`config.mk`:
```
export PLATFORM = ihp-sg13g2
export DESIGN_NAME = result_mux_hilo
export DESIGN_NICKNAME = d
export VERILOG_FILES = /design/src/rtl/result_mux_pkg.sv /design/src/rtl/hilo_regs.sv /design/src/rtl/result_mux_hilo.sv
export SDC_FILE = /design/constraint.sdc
export NUM_CORES = 1
export LEC_CHECK = 0
export BUFFER_PORTS_ARGS = -buffer_cell sg13g2_buf_4
export CAP_MARGIN = 10
export CORE_AREA = 20 20 240 243
export DETAILED_ROUTE_END_ITERATION = 12
export DIE_AREA = 0 0 260 263
export PLACE_DENSITY = 0.54
export REMOVE_ABC_BUFFERS = 1
export SYNTH_ARGS = -nofsm -noshare
export SYNTH_HDL_FRONTEND = slang
export SYNTH_SLANG_ARGS = --single-unit
```
`constraint.sdc`:
```
create_clock -name clk -period 1.5 [get_ports clk]
set_clock_uncertainty 0.1 [all_clocks]
set_input_delay 0.075 -clock clk [delete_from_list [all_inputs] [get_ports clk]]
set_output_delay 0.075 -clock clk [all_outputs]
set_load 0.05 [all_outputs]
```
`src/rtl/result_mux_pkg.sv`:
```
// result_mux_pkg
//   Shared definitions for result_mux_hilo and its HI/LO register file:
//   - the function-code field width and the decoded function codes
//   - the divide-sequencing FSM state encoding
package result_mux_pkg;

  localparam int FUNCT_W = 6;

  localparam logic [FUNCT_W-1:0] F_AND  = 6'b100100;
  localparam logic [FUNCT_W-1:0] F_OR   = 6'b100101;
  localparam logic [FUNCT_W-1:0] F_ADD  = 6'b100000;
  localparam logic [FUNCT_W-1:0] F_SUB  = 6'b100010;
  localparam logic [FUNCT_W-1:0] F_SLT  = 6'b101010;
  localparam logic [FUNCT_W-1:0] F_SRL  = 6'b000010;
  localparam logic [FUNCT_W-1:0] F_DIVU = 6'b011011;
  localparam logic [FUNCT_W-1:0] F_MFHI = 6'b010000;
  localparam logic [FUNCT_W-1:0] F_MFLO = 6'b010010;
  localparam logic [FUNCT_W-1:0] F_MTHI = 6'b010001;
  localparam logic [FUNCT_W-1:0] F_MTLO = 6'b010011;

  typedef enum logic [1:0] {
    IDLE      = 2'd0,
    DIV_START = 2'd1,
    DIV_WAIT  = 2'd2
  } state_t;

endpackage : result_mux_pkg

```
`src/rtl/hilo_regs.sv`:
```
// hilo_regs
//   The HI/LO register pair. HI and LO each have their own write enable
//   (MTHI/MTLO), and the divider writes both at once (remainder -> HI,
//   quotient -> LO).
// Ports:
//   clk, reset        clock, synchronous active-high reset (clears HI and LO)
//   hi_we, lo_we      single-register writes of wdata
//   wdata             data for single-register writes
//   div_we            dual write from the divider; takes priority
//   div_quot/div_rem  divider results
//   hi_out, lo_out    current register contents
module hilo_regs #(
  parameter int WIDTH = 32
) (
  input  logic             clk,
  input  logic             reset,
  input  logic             hi_we,
  input  logic             lo_we,
  input  logic [WIDTH-1:0] wdata,
  input  logic             div_we,
  input  logic [WIDTH-1:0] div_quot,
  input  logic [WIDTH-1:0] div_rem,
  output logic [WIDTH-1:0] hi_out,
  output logic [WIDTH-1:0] lo_out
);

  logic [WIDTH-1:0] hi_q, hi_d;
  logic [WIDTH-1:0] lo_q, lo_d;

  always_comb begin
    hi_d = hi_q;
    lo_d = lo_q;
    if (div_we) begin
      hi_d = div_rem;
      lo_d = div_quot;
    end else begin
      if (hi_we) hi_d = wdata;
      if (lo_we) lo_d = wdata;
    end
  end

  always_ff @(posedge clk) begin
    if (reset) begin
      hi_q <= '0;
      lo_q <= '0;
    end else begin
      hi_q <= hi_d;
      lo_q <= lo_d;
    end
  end

  assign hi_out = hi_q;
  assign lo_out = lo_q;

endmodule : hilo_regs

```
`src/rtl/result_mux_hilo.sv`:
```
// result_mux_hilo
//   Registered result selector between the ALU/shifter/divider datapath and
//   the register-file write port. Accepts one operation per op_valid/op_ready
//   handshake, selects ALU, shifter, HI or LO by function code, owns HI/LO,
//   and sequences an external multi-cycle divider for DIVU with a timeout.
// Ports:
//   clk, reset                 clock, synchronous active-high reset
//   op_valid/op_funct/op_ready operation handshake and function code
//   alu_out, shift_out         result sources (alu_out also feeds MTHI/MTLO)
//   div_start/div_done         divider start pulse / result-valid pulse
//   div_quot, div_rem          divider results
//   res_valid, res_data        registered register-file write
//   hi_out, lo_out             HI/LO register contents
//   illegal                    pulse: unknown function code accepted
//   div_err                    sticky: a divide timed out
module result_mux_hilo #(
  parameter int WIDTH       = 32,
  parameter int FUNCT_W     = 6,
  parameter int DIV_TIMEOUT = 64
) (
  input  logic               clk,
  input  logic               reset,
  input  logic               op_valid,
  input  logic [FUNCT_W-1:0] op_funct,
  output logic               op_ready,
  input  logic [WIDTH-1:0]   alu_out,
  input  logic [WIDTH-1:0]   shift_out,
  output logic               div_start,
  input  logic               div_done,
  input  logic [WIDTH-1:0]   div_quot,
  input  logic [WIDTH-1:0]   div_rem,
  output logic               res_valid,
  output logic [WIDTH-1:0]   res_data,
  output logic [WIDTH-1:0]   hi_out,
  output logic [WIDTH-1:0]   lo_out,
  output logic               illegal,
  output logic               div_err
);

  import result_mux_pkg::*;

  localparam int CNT_W = $clog2(DIV_TIMEOUT) + 1;
  localparam logic [CNT_W-1:0] CNT_LAST = CNT_W'(DIV_TIMEOUT - 1);

  state_t           state_q, state_d;
  logic [CNT_W-1:0] cnt_q, cnt_d;
  logic             div_err_q, div_err_d;
  logic             res_valid_q, res_valid_d;
  logic [WIDTH-1:0] res_data_q, res_data_d;
  logic             illegal_q, illegal_d;

  logic accept;
  logic hi_we, lo_we, div_we;

  assign accept = op_valid && op_ready;

  // State register and all other flops
  always_ff @(posedge clk) begin
    if (reset) begin
      state_q     <= IDLE;
      cnt_q       <= '0;
      div_err_q   <= 1'b0;
      res_valid_q <= 1'b0;
      res_data_q  <= '0;
      illegal_q   <= 1'b0;
    end else begin
      state_q     <= state_d;
      cnt_q       <= cnt_d;
      div_err_q   <= div_err_d;
      res_valid_q <= res_valid_d;
      res_data_q  <= res_data_d;
      illegal_q   <= illegal_d;
    end
  end

  // Next-state logic, including the divide timeout counter
  always_comb begin
    state_d   = state_q;
    cnt_d     = cnt_q;
    div_err_d = div_err_q;
    div_we    = 1'b0;
    unique case (state_q)
      IDLE: begin
        if (accept && op_funct == F_DIVU) begin
          state_d = DIV_START;
          cnt_d   = '0;
        end
      end
      DIV_START: state_d = DIV_WAIT;
      DIV_WAIT: begin
        // A result arriving on the timeout cycle still counts as success.
        if (div_done) begin
          div_we  = 1'b1;
          state_d = IDLE;
        end else if (cnt_q == CNT_LAST) begin
          div_err_d = 1'b1;
          state_d   = IDLE;
        end else begin
          cnt_d = cnt_q + 1'b1;
        end
      end
      default: state_d = IDLE;
    endcase
  end

  // FSM outputs
  always_comb begin
    op_ready  = (state_q == IDLE);
    div_start = (state_q == DIV_START);
  end

  // Result selection; only evaluated on acceptance, which happens in IDLE
  always_comb begin
    res_valid_d = 1'b0;
    res_data_d  = res_data_q;
    illegal_d   = 1'b0;
    hi_we       = 1'b0;
    lo_we       = 1'b0;
    if (accept) begin
      case (op_funct)
        F_AND, F_OR, F_ADD, F_SUB, F_SLT: begin
          res_data_d  = alu_out;
          res_valid_d = 1'b1;
        end
        F_SRL: begin
          res_data_d  = shift_out;
          res_valid_d = 1'b1;
        end
        F_MFHI: begin
          res_data_d  = hi_out;
          res_valid_d = 1'b1;
        end
        F_MFLO: begin
          res_data_d  = lo_out;
          res_valid_d = 1'b1;
        end
        F_MTHI: hi_we = 1'b1;
        F_MTLO: lo_we = 1'b1;
        F_DIVU: ;
        default: begin
          res_data_d  = '0;
          res_valid_d = 1'b1;
          illegal_d   = 1'b1;
        end
      endcase
    end
  end

  hilo_regs #(
    .WIDTH(WIDTH)
  ) u_hilo (
    .clk      (clk),
    .reset    (reset),
    .hi_we    (hi_we),
    .lo_we    (lo_we),
    .wdata    (alu_out),
    .div_we   (div_we),
    .div_quot (div_quot),
    .div_rem  (div_rem),
    .hi_out   (hi_out),
    .lo_out   (lo_out)
  );

  assign res_valid = res_valid_q;
  assign res_data  = res_data_q;
  assign illegal   = illegal_q;
  assign div_err   = div_err_q;

endmodule : result_mux_hilo

```
`ihp-sg13g2_excerpts/config.mk`:
```
# Some lines of ihp-sg13g2/config.mk
# A value set with ?= is a default, which the design's own settings replace.
export DONT_USE_CELLS += \
sg13g2_lgcp_1 \
sg13g2_sighold \
sg13g2_slgcp_1 \
sg13g2_dfrbp_2
export IO_PLACER_V ?= Metal2
export IO_PLACER_H ?= Metal3
export CORE_MARGIN ?= 17.5
export PLACE_DENSITY ?= 0.65
export MIN_ROUTING_LAYER    ?= Metal2
export MAX_ROUTING_LAYER    ?= Metal5
```
`ihp-sg13g2_excerpts/tech.lef`:
```
# Some lines of ihp-sg13g2/lef/sg13g2_tech.lef
LAYER Metal2
  TYPE ROUTING ;
  DIRECTION VERTICAL ;
  PITCH 0.48 ;
  WIDTH 0.20 ;
END Metal2
LAYER Metal3
  TYPE ROUTING ;
  DIRECTION HORIZONTAL ;
  PITCH 0.42 ;
  WIDTH 0.20 ;
END Metal3
LAYER Metal4
  TYPE ROUTING ;
  DIRECTION VERTICAL ;
  PITCH 0.48 ;
  WIDTH 0.20 ;
END Metal4
LAYER Metal5
  TYPE ROUTING ;
  DIRECTION HORIZONTAL ;
  PITCH 0.42 ;
  WIDTH 0.20 ;
END Metal5
# Some lines of ihp-sg13g2/lef/sg13g2_stdcell.lef
SITE CoreSite
  CLASS CORE ;
  SIZE 0.48 BY 3.78 ;
END CoreSite
```
`ihp-sg13g2_excerpts/setRC.tcl`:
```
# Some lines of ihp-sg13g2/setRC.tcl
# kohm/um and pF/um, for estimates until the routed wires are extracted.
set_layer_rc -layer Metal2 -resistance 2.53519E-03 -capacitance 1.69121E-04
set_layer_rc -layer Metal3 -resistance 1.54329E-03 -capacitance 1.82832E-04
set_layer_rc -layer Metal4 -resistance 6.31424E-04 -capacitance 1.66454E-04
set_layer_rc -layer Metal5 -resistance 6.84051E-04 -capacitance 8.57431E-05
set_wire_rc -signal -resistance 2.07259E-03 -capacitance 1.73072E-04
set_wire_rc -clock -resistance 2.48603E-03 -capacitance 1.44812E-04
```
`ihp-sg13g2_excerpts/cells.lib`:
```
/* Parts of the Liberty data used for synthesis and timing (excerpt, values as in the source).
   Cells: for some kinds of gate, the type with the most instances after synthesis of the first run.
   It also covers part of the worst setup path after synthesis of the first run. Some of that path's
   arcs have their delay table, with only the index points near the path's slews and loads. Other
   cells, attributes and tables are omitted. */
/* ihp-sg13g2/lib/sg13g2_stdcell_typ_1p20V_25C.lib */
library (sg13g2_stdcell_typ_1p20V_25C) {
  delay_model : table_lookup;
  capacitive_load_unit (1,pf);
  leakage_power_unit : "1pW";
  time_unit : "1ns";
  voltage_unit : "1V";
  nom_temperature : 25;
  nom_voltage : 1.2;
  operating_conditions (sg13g2_stdcell_typ_1p20V_25C) {
    process : 1;
    temperature : 25;
    voltage : 1.2;
  }
  lu_table_template (TIMING_DELAY_7x7ds1) {
    variable_1 : input_net_transition;
    variable_2 : total_output_net_capacitance;
  }
  cell (sg13g2_a21oi_1) {
    area : 9.072;
    cell_leakage_power : 114.477;
    pin (Y) {
      direction : "output";
      function : "!((A1*A2)+B1)";
    }
    pin (A1) {
      direction : "input";
      capacitance : 0.00301392;
      rise_capacitance : 0.00298592;
      fall_capacitance : 0.00304192;
    }
    pin (A2) {
      direction : "input";
      capacitance : 0.00304949;
      rise_capacitance : 0.00309582;
      fall_capacitance : 0.00300316;
    }
    pin (B1) {
      direction : "input";
      capacitance : 0.00287829;
      rise_capacitance : 0.0029488;
      fall_capacitance : 0.00280779;
    }
  }
  cell (sg13g2_and3_1) {
    area : 12.7008;
    pin (X) {
      direction : "output";
      function : "(A*B*C)";
      timing () {
        related_pin : "A";
        timing_sense : positive_unate;
        timing_type : combinational;
        cell_rise (TIMING_DELAY_7x7ds1) {
          index_1 ("0.0186, 0.0966");
          index_2 ("0.001, 0.0234");
          values ( \
            "0.0899004, 0.165508", \
            "0.1217, 0.197818" \
          );
        }
      }
    }
    pin (A) {
      direction : "input";
      capacitance : 0.00253572;
      rise_capacitance : 0.0025286;
      fall_capacitance : 0.00254283;
    }
    pin (B) {
      direction : "input";
      capacitance : 0.00251441;
      rise_capacitance : 0.00255653;
      fall_capacitance : 0.00247229;
    }
    pin (C) {
      direction : "input";
      capacitance : 0.00252248;
      rise_capacitance : 0.00257661;
      fall_capacitance : 0.00246835;
    }
  }
  cell (sg13g2_buf_8) {
    area : 23.5872;
    pin (X) {
      direction : "output";
      function : "A";
      timing () {
        related_pin : "A";
        timing_sense : positive_unate;
        timing_type : combinational;
        cell_rise (TIMING_DELAY_7x7ds1) {
          index_1 ("0.0186, 0.0966, 0.174");
          index_2 ("0.001, 0.1872");
          values ( \
            "0.0558704, 0.128711", \
            "0.0936785, 0.167695", \
            "0.118276, 0.194256" \
          );
        }
      }
    }
    pin (A) {
      direction : "input";
      capacitance : 0.00856578;
      rise_capacitance : 0.00870885;
      fall_capacitance : 0.00842272;
    }
  }
  cell (sg13g2_dfrbpq_1) {
    area : 48.9888;
    cell_leakage_power : 510.516;
    pin (Q) {
      direction : "output";
      function : "IQ";
      timing () {
        related_pin : "CLK";
        timing_sense : non_unate;
        timing_type : rising_edge;
        cell_fall (TIMING_DELAY_7x7ds1) {
          index_1 ("0.0186, 0.0966, 0.174");
          index_2 ("0.001, 0.0234, 0.039");
          values ( \
            "0.154285, 0.209118, 0.243731", \
            "0.191894, 0.246853, 0.281603", \
            "0.217177, 0.272107, 0.306819" \
          );
        }
      }
    }
    pin (CLK) {
      direction : "input";
      capacitance : 0.00276968;
      rise_capacitance : 0.00296935;
      fall_capacitance : 0.00253673;
    }
    pin (D) {
      direction : "input";
      capacitance : 0.00141962;
      rise_capacitance : 0.00140953;
      fall_capacitance : 0.00142972;
    }
    pin (RESET_B) {
      direction : "input";
      capacitance : 0.00508666;
      rise_capacitance : 0.00509659;
      fall_capacitance : 0.00507838;
    }
    ff (IQ,IQN) {
      clear : "RESET_B'";
      clocked_on : "CLK";
      next_state : "D";
    }
  }
  cell (sg13g2_mux2_1) {
    area : 18.144;
    cell_leakage_power : 246.339;
    pin (X) {
      direction : "output";
      function : "(!S*A0)+(S*A1)";
    }
    pin (A0) {
      direction : "input";
      capacitance : 0.00278055;
      rise_capacitance : 0.00282301;
      fall_capacitance : 0.00273808;
    }
    pin (A1) {
      direction : "input";
      capacitance : 0.00288461;
      rise_capacitance : 0.0029269;
      fall_capacitance : 0.00284232;
    }
    pin (S) {
      direction : "input";
      capacitance : 0.00505031;
      rise_capacitance : 0.00509659;
      fall_capacitance : 0.00500403;
    }
  }
  cell (sg13g2_nand2_1) {
    area : 7.2576;
    pin (Y) {
      direction : "output";
      function : "!(A*B)";
      timing () {
        related_pin : "B";
        timing_sense : negative_unate;
        timing_type : combinational;
        cell_fall (TIMING_DELAY_7x7ds1) {
          index_1 ("0.3294, 0.6408, 1.263");
          index_2 ("0.001, 0.0234");
          values ( \
            "0.0923331, 0.247586", \
            "0.116725, 0.327295", \
            "0.151386, 0.445147" \
          );
        }
      }
    }
    pin (A) {
      direction : "input";
      capacitance : 0.00288593;
      rise_capacitance : 0.00292764;
      fall_capacitance : 0.00284422;
    }
    pin (B) {
      direction : "input";
      capacitance : 0.00297812;
      rise_capacitance : 0.00309603;
      fall_capacitance : 0.0028602;
    }
  }
  cell (sg13g2_nor2_1) {
    area : 7.2576;
    pin (Y) {
      direction : "output";
      function : "!(A+B)";
      timing () {
        related_pin : "B";
        timing_sense : negative_unate;
        timing_type : combinational;
        cell_rise (TIMING_DELAY_7x7ds1) {
          index_1 ("0.0186, 0.0966, 0.174");
          index_2 ("0.039, 0.0648");
          values ( \
            "0.257977, 0.406183", \
            "0.293381, 0.442158", \
            "0.327929, 0.476635" \
          );
        }
      }
    }
    pin (A) {
      direction : "input";
      capacitance : 0.00304068;
      rise_capacitance : 0.00301218;
      fall_capacitance : 0.00306918;
    }
    pin (B) {
      direction : "input";
      capacitance : 0.00291906;
      rise_capacitance : 0.00299277;
      fall_capacitance : 0.00284534;
    }
  }
  cell (sg13g2_nor3_1) {
    area : 9.072;
    cell_leakage_power : 95.0841;
    pin (Y) {
      direction : "output";
      function : "!(A+B+C)";
    }
    pin (A) {
      direction : "input";
      capacitance : 0.00301098;
      rise_capacitance : 0.00297013;
      fall_capacitance : 0.00305182;
    }
    pin (B) {
      direction : "input";
      capacitance : 0.00302226;
      rise_capacitance : 0.00301265;
      fall_capacitance : 0.00303188;
    }
    pin (C) {
      direction : "input";
      capacitance : 0.00289876;
      rise_capacitance : 0.00297618;
      fall_capacitance : 0.00282134;
    }
  }
}
```
* After elaboration in Yosys (flattened, before gate mapping)
Cells that the tools add are included.
Word-level totals: register bits after elaboration 108, bits in latches 0, RAM bits 0, ROM bits 0, input port bits 138, output and inout port bits 101, logic and storage cells 65, memories 0
Cells by class: add/subtract/negate cells 1, $mul 0, div/mod/pow operators 0, $lt $le $gt $ge 0, eq/ne operators 18, shifts and indexed selects 0, muxes and demuxes 21, bitwise logic cells 3, reductions and logical operators 14
Operator list (count):
- 32-bit one-hot mux with 5 select lines | 1
- 32-bit 2-to-1 mux | 4
- 6-bit by 5-bit equality test with 1-bit output (second input constant) | 5
- 6-bit equality test (second input constant) | 5
- 7-bit 2-to-1 mux | 3
- 7-bit one-hot mux with 2 select lines | 1
- 11-bit OR reduction | 1
- 1-bit 2-to-1 mux | 8
- 7-bit by 1-bit adder with 7-bit output (second input constant) | 1
- 7-bit by 6-bit equality test with 1-bit output (second input constant) | 1
- 6-bit by 2-bit equality test with 1-bit output (second input constant) | 1
- 2-bit 2-to-1 mux | 3
- 2-bit one-hot mux with 3 select lines | 1
- 2-bit nonzero test | 3
- 5-bit OR reduction | 1
- 2-bit != test (second input constant) | 2
- 2-bit AND reduction | 2
- 4-bit AND reduction | 1
- 3-bit != test (second input constant) | 1
- 1-bit NOT | 3
- 3-bit AND reduction | 1
- 3-bit OR reduction | 1
- 2-bit by 1-bit equality test with 1-bit output (second input constant) | 1
- 2-bit equality test (second input constant) | 1
- other kinds (4) | 5

* Depth between registers and ports, before layout
Gate-level depths: netlist of the first run.
depth in word-level cells 5, gate-level depth with buffers 8, depth with buffers taken out 5

* Modules after synthesis
A second synthesis of the first run with hierarchy kept.
Unflattened totals: cell total of the unflattened synthesis 664, area, all modules 11430.1 µm²
By module, submodules not included:
- hilo_regs | times used 1, cells an instance 350, area each 6522.8 µm², sequential area each 3135.3 µm²
- result_mux_hilo | times used 1, cells an instance 314, area each 4907.3 µm², sequential area each 2155.5 µm²

* Worst setup path before layout of the first run
OpenSTA, ideal clock, no wires.
path type register to register, start register state_q[0], end register res_data_q[20] (netlist: res_data[20]), setup time 131 ps, arrival 1259 ps, required time 1269 ps, setup slack 10 ps, cell stages (with the launch flop) 8, buffers on the path 2, clock period less this slack 1490 ps, path through dfrbpq_1 -> nor2_1 -> nand2_1 -> nor3_2 -> buf_8 -> buf_8 -> and3_1 -> nor3_2
On the way: longest elaborated chain between the ends 3
Ends and longest elaborated chain:
- start: declaration | line result_mux_hilo.sv:45 | state_t state_q, state_d;
- start signal: assignment | line result_mux_hilo.sv:67 | state_q <= state_d;
- 2-bit logical NOT | line result_mux_hilo.sv:108 | op_ready = (state_q == IDLE);
- via op_ready | line result_mux_hilo.sv:25 | output logic op_ready,
- 1-bit logical AND | line result_mux_hilo.sv:55 | assign accept = op_valid && op_ready;
- 2-bit AND reduction (no line)
- end signal: assignment | line result_mux_hilo.sv:71 | res_data_q <= res_data_d;
- end: declaration | line result_mux_hilo.sv:49 | logic [WIDTH-1:0] res_data_q, res_data_d;
The timed path passes the listed nets, and every way through them passes these cells. A chain may end at the register's enable or synchronous reset.

* Final worst setup path of the first run
start input port op_funct[2], end register u_hilo.hi_q[26] (netlist: u_hilo.hi_out[26])
On the way: longest elaborated chain between the ends 4
Ends and longest elaborated chain:
- start: declaration | line result_mux_hilo.sv:24 | input logic [FUNCT_W-1:0] op_funct,
- 6-bit by 5-bit equality test with 1-bit output | line result_mux_hilo.sv:120 | case (op_funct)
- 1-bit 2-to-1 mux | line result_mux_hilo.sv:120
- 1-bit 2-to-1 mux | line result_mux_hilo.sv:119 | if (accept) begin
- 2-bit nonzero test (no line)
- end signal: assignment | line hilo_regs.sv:47 | hi_q <= hi_d;
- end: declaration | line hilo_regs.sv:27 | logic [WIDTH-1:0] hi_q, hi_d;
Every way passes these cells.

* Cells and area after synthesis of the first run, for the excerpt's cell types
Cells by type:
- nor3_1 | count 133, area 1206.6 µm²
- dfrbpq_1 | count 108, area 5290.8 µm²
- a21oi_1 | count 71, area 644.1 µm²
- mux2_1 | count 66, area 1197.5 µm²
- nor2_1 | count 45, area 326.6 µm²
- and3_1 | count 35, area 444.5 µm²
- buf_8 | count 21, area 495.3 µm²
- nand2_1 | count 5, area 36.3 µm²
- types not in the excerpt (22) | count 198, area 2285.5 µm²
- all cells | count 682, area 11927.2 µm²

* Worst setup path after synthesis of the first run, arc by arc
OpenSTA, ideal clock, no wires.
Launch: path type register to register, launch clock arrival 0.0000 ns
Arcs:
- dfrbpq_1 | timing arc CLK->Q, edge in and out rise->fall, input slew 0.0000 ns, load capacitance 0.0128 pF, arc delay 0.1742 ns
- nor2_1 | timing arc B->Y, edge in and out fall->rise, input slew 0.0484 ns, load capacitance 0.0557 pF, arc delay 0.3675 ns
- nand2_1 | timing arc B->Y, edge in and out rise->fall, input slew 0.4666 ns, load capacitance 0.0116 pF, arc delay 0.1879 ns
- nor3_2 | timing arc A->Y, edge in and out fall->rise, input slew 0.1328 ns, load capacitance 0.0174 pF, arc delay 0.1772 ns
- buf_8 | timing arc A->X, edge in and out rise->rise, input slew 0.1484 ns, load capacitance 0.0512 pF, arc delay 0.1304 ns
- buf_8 | timing arc A->X, edge in and out rise->rise, input slew 0.0439 ns, load capacitance 0.0253 pF, arc delay 0.0777 ns
- and3_1 | timing arc A->X, edge in and out rise->rise, input slew 0.0272 ns, load capacitance 0.0058 pF, arc delay 0.1095 ns
- nor3_2 | timing arc B->Y, edge in and out rise->fall, input slew 0.0432 ns, load capacitance 0.0014 pF, arc delay 0.0351 ns
At the end point: arrival 1.2594 ns, required time 1.2694 ns, setup slack 0.0099 ns

==> results of run 1 <==
[cells by family after synthesis]
| family | Yosys count | share of synthesized area |
|---|---|---|
| buf+inv | 81 | 0.0946 |
| compound gates | 143 | 0.119 |
| simple gates | 283 | 0.242 |
| flops | 108 | 0.444 |
| other cells | 1 | 0.000608 |
| mux | 66 | 0.100 |
[per-stage QoR]
stage | hold WS [ns] | instance area (sq um)
global route | 0.0178 | 19300
CTS | 0.00616 | 19200
global placement | 0.185 | 16400
floorplan | 0.0277 | 11600
finish | 0.0240 | 19300
detailed placement | 0.187 | 16400
[sequential cells by signal (all words and copies together) (netlist names)]
name,cells
res_data,32
u_hilo.hi_out,32
res_valid,1
div_err,1
u_hilo.lo_out,32
state_q,2
cnt_q,7
illegal,1
[layout make-up]
type | instances | area, sq um
clock buffers | 17 | 749
repair buffers | 495 | 6900
flip-flops and latches | 108 | 5290
tie cells | 108 | 784
fillers | 2955 | 28900
multi-input cells | 492 | 5510
inverters | 4 | 21.8
clock inverters | 4 | 21.8
[cells in the final DEF, fill, tap and decap left out, types with 30 or more instances in the layout]
cell | netlist | final
dfrbpq_1 | 108 | 108
nor3_2 | 32 | 32
nor3_1 | 133 | 133
a22oi_1 | 66 | 66
tiehi | 1 | 108
buf_2 | 16 | 30
nor2_1 | 45 | 45
buf_4 | 17 | 260
and3_1 | 35 | 34
dlygate4sd3_1 | 0 | 129
a21oi_1 | 71 | 71
mux2_1 | 66 | 66
buf_1 | 20 | 64
[final timing paths]
path / depth (start not counted) / from / to / slack (ns)
worst max register to register: 7 / state_q[1] / u_hilo.lo_out[7] / 0.12
worst min register to register: 2 / cnt_q[6] / cnt_q[6] / 0.19
worst min-delay path: 4 / shift_out[4] / res_data[4] / 0.02
worst max-delay path: 9 / op_funct[2] / u_hilo.hi_out[26] / 0.08
[metal layers]
metal / vias to the layer above / part of all wire / GRT usage
Metal5: - / 0 / 0
Metal4: 0 / 0.018 / 0.000893
Metal3: 100 / 0.47 / 0.127
Metal2: 3198 / 0.51 / 0.174
Metal1: 3568 / - / -
[power by group]
part | switching, mW | internal, mW | total [mW]
Clock | 0.882 | 1.61 | 2.49
Sequential | 0.0292 | 3.98 | 4.01
Combinational | 0.423 | 0.550 | 0.974
[worst max-delay path: cells and delay by family]
kind	cells	cell delay [ns]
buffers and inverters	4	0.74
AND/OR/NAND/NOR	4	0.57
AO/OA/AOI/OAI	1	0.11
[repair_timing]
item / in CTS / in global routing
endpoints found under the hold margin: 95 / 1
endpoints found under the setup margin: 0 / 26
setup buffers: 0 / 2
resized for setup: 0 / 7
hold buffers: 128 / 1
==> run_results.csv, run 1 <==
group,metric,value,unit
place,dpl.hpwl,30.5,mm
grt,overflow,0,
cells_and_area,areaGrowthSynthToFinish,61.6,%
cells_and_area,drive_gt1_frac,0.291,
pwr,power_density,388,nW/um^2
timing,rsz0062_at_grt,"yes",
critical_path,crit_fanout,8,
critical_path,cp_common_cell,"buf_4",
floorplan,die_h,263,um
run_status,outcome,"finished with violations",
cts,htree_levels,4,
cts,clk_pin_slew,0.03,ns
place,gp_congestion,0.602,
pwr,p_leak,1980,nW
synthesis,synth_flop_cell,"dfrbpq_1",
detailed_routing,wl_per_cell,31.5,um
timing,max_freq,703,MHz
floorplan,io_pins,239,
synthesis,synth.yosys.seq_area_share,0.444,
timing,setup_viol,0,
synthesis,yosys.cell_count.top_type,"nor3_1",
timing,fin_crit_sh,0.948,
detailed_routing,vias,6866,
pwr,ir_drop,0.00448,V
grt,grt_use_total,0.0742,
detailed_routing,metal3_length,18.4,mm
place,dp_cells,1076,
floorplan,die_w,260,um
cells_and_area,final_cells,1228,
grt,grt_pass1_vias,7429,
floorplan,well_tap_count,0,
detailed_routing,metal4_length,705,um
cts,clk_latency,0.31,ns
grt,grt_max_degree,17,
run_status,violations,"max-fanout violations",
timing,maxSlewViolCount,0,
flow_run,cap_violations,0,
place,dp_slack,0.0653,ns
synthesis,ys_types,30,
detailed_routing,finalWirelength,38.7,mm
critical_path,crit_required,1.57,ns
detailed_routing,viasPerCell,5.59,
cells_and_area,nets,1364,
timing,tns,0,ns
detailed_routing,metal2Wirelength,19.6,mm
synthesis,netlist_instances,682,
detailed_routing,first_iter_violations,308,
synthesis,ys_warn_count,1,
cts,cts_made_buffers,17,
cts,clock-sinks,108,
timing,relSlewSlack,0.920,
place,port_buffers,238,
critical_path,end_kind,"flip-flop",
critical_path,critical_path.cell_chain,"dlygate4sd3_1 > buf_4 > nor2b_1 > and3_2 > nand3b_1 > buf_4 > buf_2 > a21oi_1 > nor3_1",
floorplan,start_util,0.248,
cts,clockBufferDepth,2,
critical_path,max_stage_delay,0.36,ns
timing,hold_viol_final,0,
detailed_routing,dr.pass1.iters,4,
detailed_routing,route.detailed.drc,0,
cells_and_area,utilization,0.400,
floorplan,rows,58,
grt,grt_pass1_wl,56.8,mm
synthesis,synth_top_cell_by_area,"dfrbpq_1",
detailed_routing,final_antenna_net_count,0,
critical_path,critPathLaunchType,"primary input",
timing,worstMarginPinSlew,0.201,ns
synthesis,synth.top_cell.area_share,0.444,
pwr,total_power,7.47,mW
cts,cts_root_buf,"buf_8",
timing,drv_fanout,1,
synthesis,synth_area_per_cell,17.5,sq um
cells_and_area,antenna_cells,0,
critical_path,arrival,1.50,ns
synthesis,synth_area_leaders,"dfrbpq_1 (44%), nor3_1 (10%), mux2_1 (10%)",
cts,cts_tree,"done",
timing,finalWorstSetupSlack,0.0785,ns
synthesis,ys_top_cells_by_count,"nor3_1 (133), dfrbpq_1 (108), a21oi_1 (71), a22oi_1 (66), mux2_1 (66)",
floorplan,coreArea,48200,sq um
critical_path,crit_type,"primary input to flip-flop",
grt,antenna_found_initial,0,
hold_path,worstHoldPathType,"primary input to flip-flop",
synthesis,syn_area,11900,sq um
timing,finalCriticalPeriod,1.42,ns
critical_path,crit_slowest_cell,"dlygate4sd3_1",
floorplan,die_area,68400,sq um
synthesis,ys_ff_latch,108,
No activity file was read; power rests on OpenSTA's default activity.
==> inputs of run 2 (changes only) <==
Settings changed: RECOVER_POWER set to 50.
==> run_results.csv, run 2 (synthesis results as in run 1) <==
group,metric,value,unit
run_status,outcome,"finished with violations",
run_status,violations,"max-fanout violations",
hold_path,min_path_cells,4,
critical_path,arrival,1.50,ns
grt,grt_use_metal4,0.000893,
floorplan,die_h,263,um
cts,cts_root_buf,"buf_8",
hold_path,worstHoldPathType,"primary input to flip-flop",
pwr,power_density,400,nW/um^2
timing,maxSlewViolCount,0,
flow_run,cap_violations,0,
grt,grt-busiest-layer,"Metal2",
hold_path,hold_start,"shift_out[20]",
critical_path,rrSetupSlack,0.11,ns
critical_path,end_kind,"flip-flop",
floorplan,coreArea,48200,sq um
grt,grt_util_metal3,0.127,
grt,antenna_found_initial,0,
pwr,p_leak,2000,nW
timing,whs,0.0275,ns
cts,cts_tree,"done",
place,dpl.hpwl,30.5,mm
cells_and_area,utilization,0.386,
cells_and_area,nets,1364,
critical_path,cp_common_cell,"buf_4",
detailed_routing,vias,6918,
critical_path,critical_path_buf_inv_count,4,
cells_and_area,most-common-layout-cells,"buf_4 (164), buf_1 (160), nor3_1 (133), dlygate4sd3_1 (129)",
cells_and_area,drive_gt1_frac,0.213,
place,dp_slack,0.0653,ns
detailed_routing,final_antenna_net_count,0,
hold_path,min_to,"res_data[20]",
pwr,ir_drop,0.00537,V
floorplan,start_util,0.248,
timing,relSlewSlack,0.879,
timing,worstMarginPinSlew,0.304,ns
timing,rsz0062_at_grt,"yes",
cells_and_area,design_area,18600,sq um
detailed_routing,first_iter_violations,292,
cts,clk_pin_slew,0.03,ns
critical_path,reg2reg_from,"state_q[1]",
grt,grt_pass1_vias,7429,
timing,setup_viol,0,
floorplan,well_tap_count,0,
timing,finalCriticalPeriod,1.42,ns
cts,clock-sinks,108,
timing,drv_fanout,1,
cts,clockBufferDepth,2,
floorplan,die_w,260,um
place,gp_congestion,0.602,
grt,grt_use_total,0.0742,
detailed_routing,viasPerCell,5.63,
grt,grt_max_degree,17,
cts,cts_made_buffers,17,
timing,fin_crit_sh,0.948,
timing,max_freq,703,MHz
cts,htree_levels,4,
timing,finalWorstSetupSlack,0.0774,ns
detailed_routing,wl_per_cell,31.5,um
place,post_dp_cell_area,16400,sq um
grt,grt_use_metal2,0.174,
critical_path,critPathLaunchType,"primary input",
floorplan,rows,58,
critical_path,rr_endpoint,"u_hilo.lo_out[7]",
critical_path,max_stage_delay,0.36,ns
floorplan,io_pins,239,
cells_and_area,num-fill-cells,3020,
grt,grt_pass1_wl,56.8,mm
detailed_routing,dr.pass1.iters,4,
cells_and_area,antenna_cells,0,
critical_path,crit_slowest_cell,"dlygate4sd3_1",
critical_path,critical_path.cell_chain,"dlygate4sd3_1 > buf_4 > nor2b_1 > and3_2 > nand3b_1 > buf_4 > buf_2 > a21oi_1 > nor3_1",
critical_path,crit_family,"buffers and inverters",
grt,overflow,0,
cts,clk_latency,0.31,ns
detailed_routing,finalWirelength,38.6,mm
place,port_buffers,238,
critical_path,crit_type,"primary input to flip-flop",
critical_path,crit_required,1.57,ns
cells_and_area,layout_commonest_cell,"buf_4",
floorplan,die_area,68400,sq um
detailed_routing,route.detailed.drc,0,
timing,hold_viol_final,0,
critical_path,ff2ff_path_depth,7,
cells_and_area,areaGrowthSynthToFinish,55.8,%
critical_path,crit_fanout,8,
## run 2: cell count changes in the layout (fill, tap and decap cells not counted)
| cell | before | now |
|---|---|---|
| buf_1 | 64 | 160 |
| buf_4 | 260 | 164 |
## run 2: layer usage
metal   vias to the layer above  routed length, um
Metal1                     3568                  -
Metal2                     3218              19600
Metal3                      128              18400
Metal4                        4                626
Metal5                        -                 12
## run 2: cell type report
cell class | count | area, sq um | area share
timing repair buffer | 495 | 6200 | 0.334
multi-input combinational | 492 | 5510 | 0.297
sequential | 108 | 5290 | 0.285
tie | 108 | 784 | 0.0422
clock buffer | 17 | 749 | 0.0403
clock inverter | 4 | 21.8 | 0.00117
inverter | 4 | 21.8 | 0.00117
## run 2: repair_timing
item,in CTS,in global routing
setup endpoints to repair,0,26
resized for setup,0,7
hold buffers,128,1
endpoints found under the hold margin,95,1
setup buffers,0,2
## run 2: how the worst max path moves through the flow
stage                            from                 to  depth (start not counted)  slack, ns
after detailed placement   state_q[0]       res_data[26]                          7       0.07
after CTS                 op_funct[2]        res_data[0]                          9       0.05
after floorplan            state_q[1]   u_hilo.hi_out[0]                          5      -1.11
final                     op_funct[2]  u_hilo.hi_out[26]                          9       0.08
after global placement     state_q[0]       res_data[26]                          7       0.08
after global routing       state_q[0]       res_data[26]                          7      -0.01
## run 2: through the flow
| step | total power, mW | setup TNS, ns | cells |
|---|---|---|---|
| after floorplan | 4.36 | -94.22 | 712 |
| after global placement | 4.79 | 0 | 1076 |
| after detailed placement | 4.80 | 0 | 1076 |
| after CTS | 7.54 | 0 | 1225 |
| after global routing | 7.68 | -0.0684 | 1228 |
| final | 7.43 | 0 | 1228 |
## run 2: worst reg2reg max path: stages (launching register included)
cell and delay, ns:
dfrbpq_1 0.21, nor2b_2 0.16, and2_1 0.14, buf_8 0.10, buf_1 0.18, mux2_1 0.22, a21oi_1 0.10, nor3_1 0.05
## run 2: power breakdown
part | switching [mW] | internal (mW)
Sequential | 0.0252 | 3.98
Clock | 0.886 | 1.61
Combinational | 0.423 | 0.508
==> inputs of run 3 (changes only) <==
==> constraint.sdc (replaced) <==
create_clock -name clk -period 1.5 [get_ports clk]
set_clock_uncertainty 0.1 [all_clocks]
set_input_delay 0.15 -clock clk [delete_from_list [all_inputs] [get_ports clk]]
set_output_delay 0.15 -clock clk [all_outputs]
set_load 0.05 [all_outputs]
==> run_results.csv, run 3 (synthesis results as in run 1) <==
group,metric,value,unit
pwr,power_density,431,nW/um^2
cells_and_area,multi_input_area,5500,sq um
critical_path,crit_fanout,8,
cts,cts_root_buf,"buf_8",
timing,whs,0.0248,ns
run_status,violations,"max-fanout violations",
critical_path,critical_path.cell_chain,"nor2b_2 > and2_1 > buf_8 > buf_8 > buf_1 > mux2_1 > a21oi_1 > nor3_1",
timing,maxSlewViolCount,0,
detailed_routing,first_iter_violations,267,
critical_path,crit_required,1.58,ns
cells_and_area,areaGrowthSynthToFinish,40.5,%
pwr,ir_drop,0.00588,V
timing,relSlewSlack,0.868,
cts,cts_tree,"done",
detailed_routing,vias,6347,
grt,grt_pass1_vias,6867,
detailed_routing,finalWirelength,37.3,mm
cts,postCtsResizedCells,0,
cts,htree_levels,4,
cells_and_area,design_area,16800,sq um
timing,max_freq,725,MHz
timing,finalWorstSetupSlack,0.120,ns
place,dp_slack,0.0291,ns
place,post_dp_cell_area,16500,sq um
cells_and_area,antenna_cells,0,
critical_path,rr_endpoint,"u_hilo.lo_out[14]",
cells_and_area,layout_commonest_cell,"buf_1",
cts,clk_latency,0.30,ns
critical_path,rrSetupSlack,0.12,ns
critical_path,cp_common_cell,"buf_8",
detailed_routing,final_antenna_net_count,0,
run_status,outcome,"finished with violations",
place,dp_cells,1072,
cts,clockBufferDepth,2,
floorplan,die_w,260,um
cts,clk_pin_slew,0.03,ns
timing,fin_crit_sh,0.920,
critical_path,end_kind,"flip-flop",
cts,post-cts-setup-buffers,0,
timing,rsz0062_at_grt,"no",
critical_path,crit_type,"flip-flop to flip-flop",
pwr,p_leak,2060,nW
detailed_routing,route.detailed.drc,0,
floorplan,die_area,68400,sq um
timing,drv_fanout,1,
grt,antenna_found_initial,0,
cells_and_area,regArea,5290,sq um
critical_path,crit_slowest_cell,"dfrbpq_1",
place,port_buffers,238,
floorplan,start_util,0.248,
timing,setup_viol,0,
grt,grt_use_total,0.0715,
timing,finalCriticalPeriod,1.38,ns
hold_path,min_path_cells,4,
cts,cts_made_buffers,17,
floorplan,io_pins,239,
timing,tns,0,ns
floorplan,coreArea,48200,sq um
cells_and_area,drive_gt1_frac,0.233,
hold_path,hold_start,"div_quot[5]",
critical_path,ff2ff_path_depth,8,
place,gp_congestion,0.596,
cells_and_area,most-common-layout-cells,"buf_1 (156), buf_4 (149), nor3_1 (133), dfrbpq_1 (108), tiehi (108)",
critical_path,max_stage_delay,0.20,ns
floorplan,die_h,263,um
detailed_routing,dr.pass1.iters,4,
grt,grt_max_degree,17,
cells_and_area,nets,1241,
floorplan,well_tap_count,0,
timing,worstMarginPinSlew,0.331,ns
critical_path,arrival,1.46,ns
cts,clock-sinks,108,
cells_and_area,num-fill-cells,3180,
grt,grt_pass1_wl,54.1,mm
hold_path,min_to,"u_hilo.lo_out[5]",
hold_path,worstHoldPathType,"primary input to flip-flop",
critical_path,critPathLaunchType,"flip-flop",
detailed_routing,viasPerCell,5.74,
place,dpl.hpwl,31.0,mm
cells_and_area,final_cells,1105,
timing,hold_viol_final,0,
grt,overflow,0,
flow_run,cap_violations,0,
floorplan,rows,58,
critical_path,reg2reg_from,"state_q[1]",
detailed_routing,wl_per_cell,33.7,um
## run 3: cell types whose count changed in the layout (fill, tap and decap cells not counted), moves of 3 or more
| cell | before | now |
|---|---|---|
| dlygate4sd3_1 | 129 | 12 |
| buf_8 | 13 | 29 |
| buf_4 | 164 | 149 |
| buf_1 | 160 | 156 |
| buf_2 | 30 | 27 |
## run 3: critical path: cells and delay by family (launching register included)
kind | cells | cell delay [ns]
buffers and inverters | 3 | 0.35
multiplexers | 1 | 0.20
AO/OA/AOI/OAI | 1 | 0.07
AND/OR/NAND/NOR | 3 | 0.34
flip-flops | 1 | 0.20
## run 3: cell type report
class / instances / share of cell area
Inverter: 4 / 0.00130
Clock inverter: 4 / 0.00130
Multi-Input combinational cell: 492 / 0.328
Sequential cell: 108 / 0.316
Timing Repair Buffer: 372 / 0.262
Clock buffer: 17 / 0.0447
Tie cell: 108 / 0.0467
## run 3: how the worst max path moves through the flow
stage / startpoint / end / slack [ns] / cells after the start
after floorplan: state_q[1] / u_hilo.hi_out[0] / -1.11 / 5
after global placement: op_funct[2] / res_data[4] / 0.04 / 8
after detailed placement: op_funct[2] / res_data[27] / 0.03 / 8
after CTS: state_q[1] / u_hilo.lo_out[14] / 0.1 / 8
after global routing: state_q[1] / u_hilo.hi_out[5] / 0.004 / 8
final: state_q[1] / u_hilo.lo_out[14] / 0.12 / 8
## run 3: what timing repair did
action	CTS	global route
endpoints found under the setup margin	0	0
hold buffers	12	0
endpoints found under the hold margin	15	0
## run 3: stage by stage
step	util	power [mW]
after floorplan	-	4.36
after global placement	0.343	4.82
after detailed placement	0.343	4.82
after CTS	0.363	7.37
after global routing	0.348	7.48
final	0.348	7.23
## run 3: routing by layer
| layer | vias up | wire (um) | global-route usage |
|---|---|---|---|
| Metal3 | 97 | 18200 | 0.126 |
| Metal1 | 3323 | - | - |
| Metal2 | 2925 | 18500 | 0.163 |
| Metal4 | 2 | 558 | 0.000255 |
| Metal5 | - | 17 | 0 |
## run 3: power breakdown
part	total (mW)	internal (mW)	switching, mW
combinational	0.746	0.355	0.390
clock	2.48	1.61	0.876
sequential	4.01	3.98	0.0259
